--- config.mk ---
export PLATFORM = ihp-sg13g2
export DESIGN_NAME = share_random_source
export DESIGN_NICKNAME = d
export VERILOG_FILES = /design/src/rtl/aes128_package.sv /design/src/rtl/lfsr_advance.sv /design/src/rtl/share_random_source.sv
export SDC_FILE = /design/constraint.sdc
export NUM_CORES = 1
export LEC_CHECK = 0
export BUFFER_PORTS_ARGS = -buffer_cell sg13g2_buf_2
export CAP_MARGIN = 30
export CELL_PAD_IN_SITES_DETAIL_PLACEMENT = 1
export CELL_PAD_IN_SITES_GLOBAL_PLACEMENT = 1
export CORE_MARGIN = 24
export CORE_UTILIZATION = 49
export DETAILED_ROUTE_END_ITERATION = 16
export PLACE_DENSITY_LB_ADDON = 0.1
export SLEW_MARGIN = 10
export SYNTH_ARGS = -nofsm -noshare
export SYNTH_HDL_FRONTEND = slang
export SYNTH_SLANG_ARGS = --single-unit
--- constraint.sdc ---
create_clock -name in_clock -period 4.4 [get_ports in_clock]
set_clock_uncertainty 0.2 [all_clocks]
set_input_delay 0.44 -clock in_clock [delete_from_list [all_inputs] [get_ports in_clock]]
set_output_delay 0.44 -clock in_clock [all_outputs]
set_load 0.01 [all_outputs]
--- src/rtl/aes128_package.sv ---
// Shared definitions for the masked AES datapath: element types, LFSR width,
// randomness-source FSM states and the per-share-count randomness demand.
package aes128_package;

  typedef logic [1:0] bv2_t;

  localparam int LFSR_WIDTH = 128;

  typedef enum logic [1:0] {
    SEED,
    WARMUP,
    RUNNING
  } rs_state_t;

  // Random elements consumed by share_zero per cycle for a given share count.
  function automatic int num_needed(input int num_shares);
    case (num_shares)
      2:       return 1;
      3:       return 2;
      4:       return 4;
      5:       return 5;
      default: return 0;
    endcase
  endfunction

endpackage

--- src/rtl/lfsr_advance.sv ---
// Combinational multi-step advance of the 128-bit masking LFSR.
// block[i] is the feedback bit produced by step i+1.
module lfsr_advance
  import aes128_package::*;
#(
  parameter int STEPS = 2
) (
  input  logic [LFSR_WIDTH-1:0] state,
  output logic [LFSR_WIDTH-1:0] next_state,
  output logic [STEPS-1:0]      block
);

  logic [LFSR_WIDTH-1:0] walk;
  logic                  fb;

  always_comb begin
    walk  = state;
    fb    = 1'b0;
    block = '0;
    for (int i = 0; i < STEPS; i++) begin
      fb       = walk[127] ^ walk[125] ^ walk[100] ^ walk[98];
      block[i] = fb;
      walk     = {walk[LFSR_WIDTH-2:0], fb};
    end
    next_state = walk;
  end

endmodule

--- src/rtl/share_random_source.sv ---
// Masking-randomness generator: seeded 128-bit LFSR with warmup, delivering one
// OUT_BITS-wide random block per enabled cycle to share_zero.
module share_random_source
  import aes128_package::*;
#(
  parameter int  NUM_SHARES    = 2,
  parameter type T             = bv2_t,
  parameter int  WARMUP_CYCLES = 16,
  localparam int NUM_NEEDED    = num_needed(NUM_SHARES),
  localparam int OUT_BITS      = NUM_NEEDED * $bits(T)
) (
  input  logic                  in_clock,
  input  logic                  in_reset,
  input  logic [31:0]           in_seed,
  input  logic                  in_seed_valid,
  output logic                  out_seed_ready,
  input  logic                  in_reseed,
  input  logic                  in_enable,
  output T [NUM_NEEDED-1:0]     out_random,
  output logic                  out_valid
);

  localparam int SEED_WORDS = LFSR_WIDTH / 32;
  localparam int WCW        = $clog2(WARMUP_CYCLES + 1);
  localparam logic [WCW-1:0] WARM_LAST = WCW'(WARMUP_CYCLES - 1);

  rs_state_t             state_reg, state_next;
  logic [1:0]            word_cnt_reg, word_cnt_next;
  logic [WCW-1:0]        warm_cnt_reg, warm_cnt_next;
  logic [LFSR_WIDTH-1:0] s_reg, s_next;
  logic [OUT_BITS-1:0]   random_reg, random_next;
  logic                  valid_reg, valid_next;

  logic [LFSR_WIDTH-1:0] adv_state;
  logic [OUT_BITS-1:0]   adv_block;
  logic [LFSR_WIDTH-1:0] seed_merged;

  lfsr_advance #(
    .STEPS(OUT_BITS)
  ) u_advance (
    .state      (s_reg),
    .next_state (adv_state),
    .block      (adv_block)
  );

  // LFSR contents with the incoming seed word dropped into the slot addressed by k.
  for (genvar gi = 0; gi < SEED_WORDS; gi++) begin : g_seed_word
    assign seed_merged[32*gi +: 32] =
      (word_cnt_reg == 2'(gi)) ? in_seed : s_reg[32*gi +: 32];
  end

  always_ff @(posedge in_clock or posedge in_reset) begin
    if (in_reset) begin
      state_reg    <= SEED;
      word_cnt_reg <= '0;
      warm_cnt_reg <= '0;
      s_reg        <= '0;
      random_reg   <= '0;
      valid_reg    <= 1'b0;
    end else begin
      state_reg    <= state_next;
      word_cnt_reg <= word_cnt_next;
      warm_cnt_reg <= warm_cnt_next;
      s_reg        <= s_next;
      random_reg   <= random_next;
      valid_reg    <= valid_next;
    end
  end

  always_comb begin
    state_next    = state_reg;
    word_cnt_next = word_cnt_reg;
    warm_cnt_next = warm_cnt_reg;
    s_next        = s_reg;
    random_next   = random_reg;
    valid_next    = valid_reg;

    case (state_reg)
      SEED: begin
        if (in_seed_valid) begin
          s_next        = seed_merged;
          word_cnt_next = word_cnt_reg + 2'd1;
          if (word_cnt_reg == 2'(SEED_WORDS - 1)) begin
            state_next    = WARMUP;
            warm_cnt_next = '0;
            // An all-zero LFSR would lock up; nudge it into the live cycle.
            if (seed_merged == '0) begin
              s_next = LFSR_WIDTH'(1);
            end
          end
        end
      end

      WARMUP: begin
        if (in_reseed) begin
          state_next    = SEED;
          word_cnt_next = '0;
          warm_cnt_next = '0;
          valid_next    = 1'b0;
        end else begin
          s_next      = adv_state;
          random_next = adv_block;
          if (warm_cnt_reg == WARM_LAST) begin
            state_next = RUNNING;
            valid_next = 1'b1;
          end else begin
            warm_cnt_next = warm_cnt_reg + 1'b1;
          end
        end
      end

      RUNNING: begin
        // Reseed wins over enable so the old sequence is not advanced on exit.
        if (in_reseed) begin
          state_next    = SEED;
          word_cnt_next = '0;
          warm_cnt_next = '0;
          valid_next    = 1'b0;
        end else if (in_enable) begin
          s_next      = adv_state;
          random_next = adv_block;
        end
      end

      default: begin
        state_next    = SEED;
        word_cnt_next = '0;
        warm_cnt_next = '0;
        valid_next    = 1'b0;
      end
    endcase
  end

  assign out_seed_ready = (state_reg == SEED);
  assign out_random     = random_reg;
  assign out_valid      = valid_reg;

endmodule

==> results_dict.tcl <==
set metrics [dict create \
    intPower_mw 4.17 \
    drc_errors 0 \
    power.density_nw_per_um2 383 \
    min_path_type "flop to flop" \
    cts_max_level 5 \
    dp_hpwl_mm 32.6 \
    vias_per_cell 7.63 \
    die_w_um 221 \
    largest_register_ffs 128 \
    power_frac_clock_pct 25.3 \
    grt_pass1_wl_mm 64.3 \
    fmax_mhz 421 \
    setup_tns_ns 0 \
    final_net_count 1094 \
    io_pins 41 \
    worst_pin_slew_ns 0.444 \
    p_seq_share_pct 45.8 \
    dieArea_um2 49000 \
    yosys_warnings 1 \
    regToRegSetupSlack_ns 2.03 \
    hold_buffers 0 \
    end_kind "flop" \
    final_common_cell "o21ai_1" \
    p_switching_mw 2.05 \
    clkTransAtPathRegs_ns 0.03 \
    area_growth_syn_to_layout_pct 10.5 \
    drtPass1Iterations 5 \
    netlist_area_um2 14700 \
    place_congestion 0.521 \
    grtUsagemetal4_pct 0.669 \
    antenna_left 0 \
    cp_max_fo 8 \
    gr-usage-metal3_pct 19.1 \
    synthFlopType "dfrbpq_1" \
    leakage_nw 820 \
    taps 0 \
    crit_arrival_ns 2.41 \
    combPwrFrac_pct 28.9 \
    port_buffers 40 \
    grt_usage_pct 11.8 \
    mostFrequentLayoutCells "o21ai_1, a22oi_1, dfrbpq_1" \
    ir_drop_uv 5810 \
    core_area_um2 29500 \
    drv_fanout 1 \
    wl_mm 43.6 \
    hold_viol 0 \
    fin_crit_sh_pct 53.9 \
    violations "fanout limit" \
    pre_cts_ws_ns 2.09 \
    grt_max_degree 17 \
    drv_cap 0 \
    drtIter0Drc 557 \
    grt-ovfl-total 0 \
    status "complete, but fails checks" \
    maxSlewHeadroom_pct 82.3 \
    slew_violations 0 \
    seq_area_frac_synth_pct 46.6 \
    rsz0062_at_grt "no" \
    die_h_um 221 \
    clock-sinks 140 \
    p_total_mw 6.23 \
    crit_path_start_kind "flop" \
    finalCriticalPeriod_ns 2.37 \
    cts_buffer_depth 3 \
    crit_type "flop to flop" \
    clock_latency_ns 0.38 \
    worst_slack_ns 2.03 \
    synth_area_per_cell_um2 15.3 \
    initial_core_util_pct 50.0 \
    avgRoutedWirePerCell_um 40.8 \
    rows 45 \
    swShare_pct 33.0 \
    root_buffer "buf_8" \
    syn_inst 963 \
    cts_setup_buffers 0 \
    use_metal2_pct 28.4 \
    grt_pass1_vias 8148 \
    ys_types 35 \
    route.vias.total 8136 \
    cp.required_ns 4.44 \
    ys_seq_elements 140 \
    cts_tree "done" \
    grt.busiest_layer "Metal2" \
    n_antenna_cell 0 \
    antenna_found_initial 0 \
    syn_nets 1000 \
    setup-violations-final 0 \
    cts_buffers 49 \
    drive_gt1_share_pct 9.75 \
    cts_resized 0 \
]
==> metrics by stage <==
| step | instance area [um2] | util (%) | std cells | hold WS (ns) |
|---|---|---|---|---|
| after global routing | 16300 | 55.2 | 1067 | 0.101 |
| after detailed placement | 14700 | 49.9 | 1006 | 0.0794 |
| after floorplan | 14700 | - | 963 | 0.0615 |
| final | 16300 | 55.2 | 1067 | 0.0845 |
| after CTS | 16300 | 55.2 | 1067 | 0.0865 |
| after global placement | 14700 | 49.9 | 1006 | 0.0730 |
==> worst max-delay path, stage by stage, from the launching register on <==
cell and delay (ns):
dfrbpq_1 0.26, buf_1 0.19, nor2b_1 0.19, or2_1 0.22, buf_1 0.16, buf_1 0.18, buf_1 0.21, buf_1 0.20
buf_1 0.20, a22oi_1 0.12, o21ai_1 0.11
==> cells by family (layout without fill, tap and decap cells) <==
kind of cell | Yosys count | in the layout | share of synthesized area (%)
and+or+nand+nor | 309 | 309 | 18.2
muxes | 10 | 10 | 1.23
xor gates and xnor gates | 7 | 7 | 0.690
AOI/OAI and AO/OA | 355 | 355 | 23.8
buffers and inverters | 142 | 246 | 9.50
DFF | 140 | 140 | 46.6
==> worst paths after layout <==
kind	depth (start not counted)	to	start
min reg2reg	2	s_reg[110]$_DFFE_PP0P_	s_reg[110]$_DFFE_PP0P_
max in group asynchronous	6	s_reg[97]$_DFFE_PP0P_	in_reset
max	10	s_reg[101]$_DFFE_PP0P_	state_reg[0]$_DFFE_PP0P_
max reg2reg	10	s_reg[101]$_DFFE_PP0P_	state_reg[0]$_DFFE_PP0P_
min	2	s_reg[110]$_DFFE_PP0P_	s_reg[110]$_DFFE_PP0P_
min in group asynchronous	2	s_reg[104]$_DFFE_PP0P_	in_reset
==> power groups by stage <==
stage	clock network, mW	registers (mW)	logic, mW
final	1.58	2.85	1.80
after floorplan	0	2.69	1.38
after detailed placement	0	2.85	1.74
after global routing	1.64	2.89	1.96
after global placement	0	2.83	1.67
after CTS	1.57	2.84	1.75
==> area by class of cell <==
cell class | instances | area [um2]
Multi-Input combinational cell | 681 | 6470
Inverter | 26 | 143
Clock inverter | 12 | 65.3
Timing Repair Buffer | 159 | 1230
Fill cell | 1970 | 13200
Clock buffer | 49 | 1500
Sequential cell | 140 | 6860
==> synth_stat cells, types with 14 or more instances <==
cell	n	area [um2]
or2_1	14	127
nor4_1	27	294
a21oi_1	22	200
buf_4	20	290
nor2_1	41	298
dfrbpq_1	140	6860
nor3_1	18	163
a22oi_1	153	1660
nand2_1	136	987
nand2b_1	20	181
buf_1	44	319
inv_1	25	136
o21ai_1	176	1600
buf_2	43	390
==> metal layers <==
layer / wire length [um] / vias to the layer above / part of all wire (%)
Metal5: 113 / - / 0.26
Metal4: 2500 / 17 / 5.7
Metal3: 20100 / 348 / 46
Metal2: 20800 / 4029 / 48
Metal1: - / 3742 / -
(Power assumes the default switching activity.)
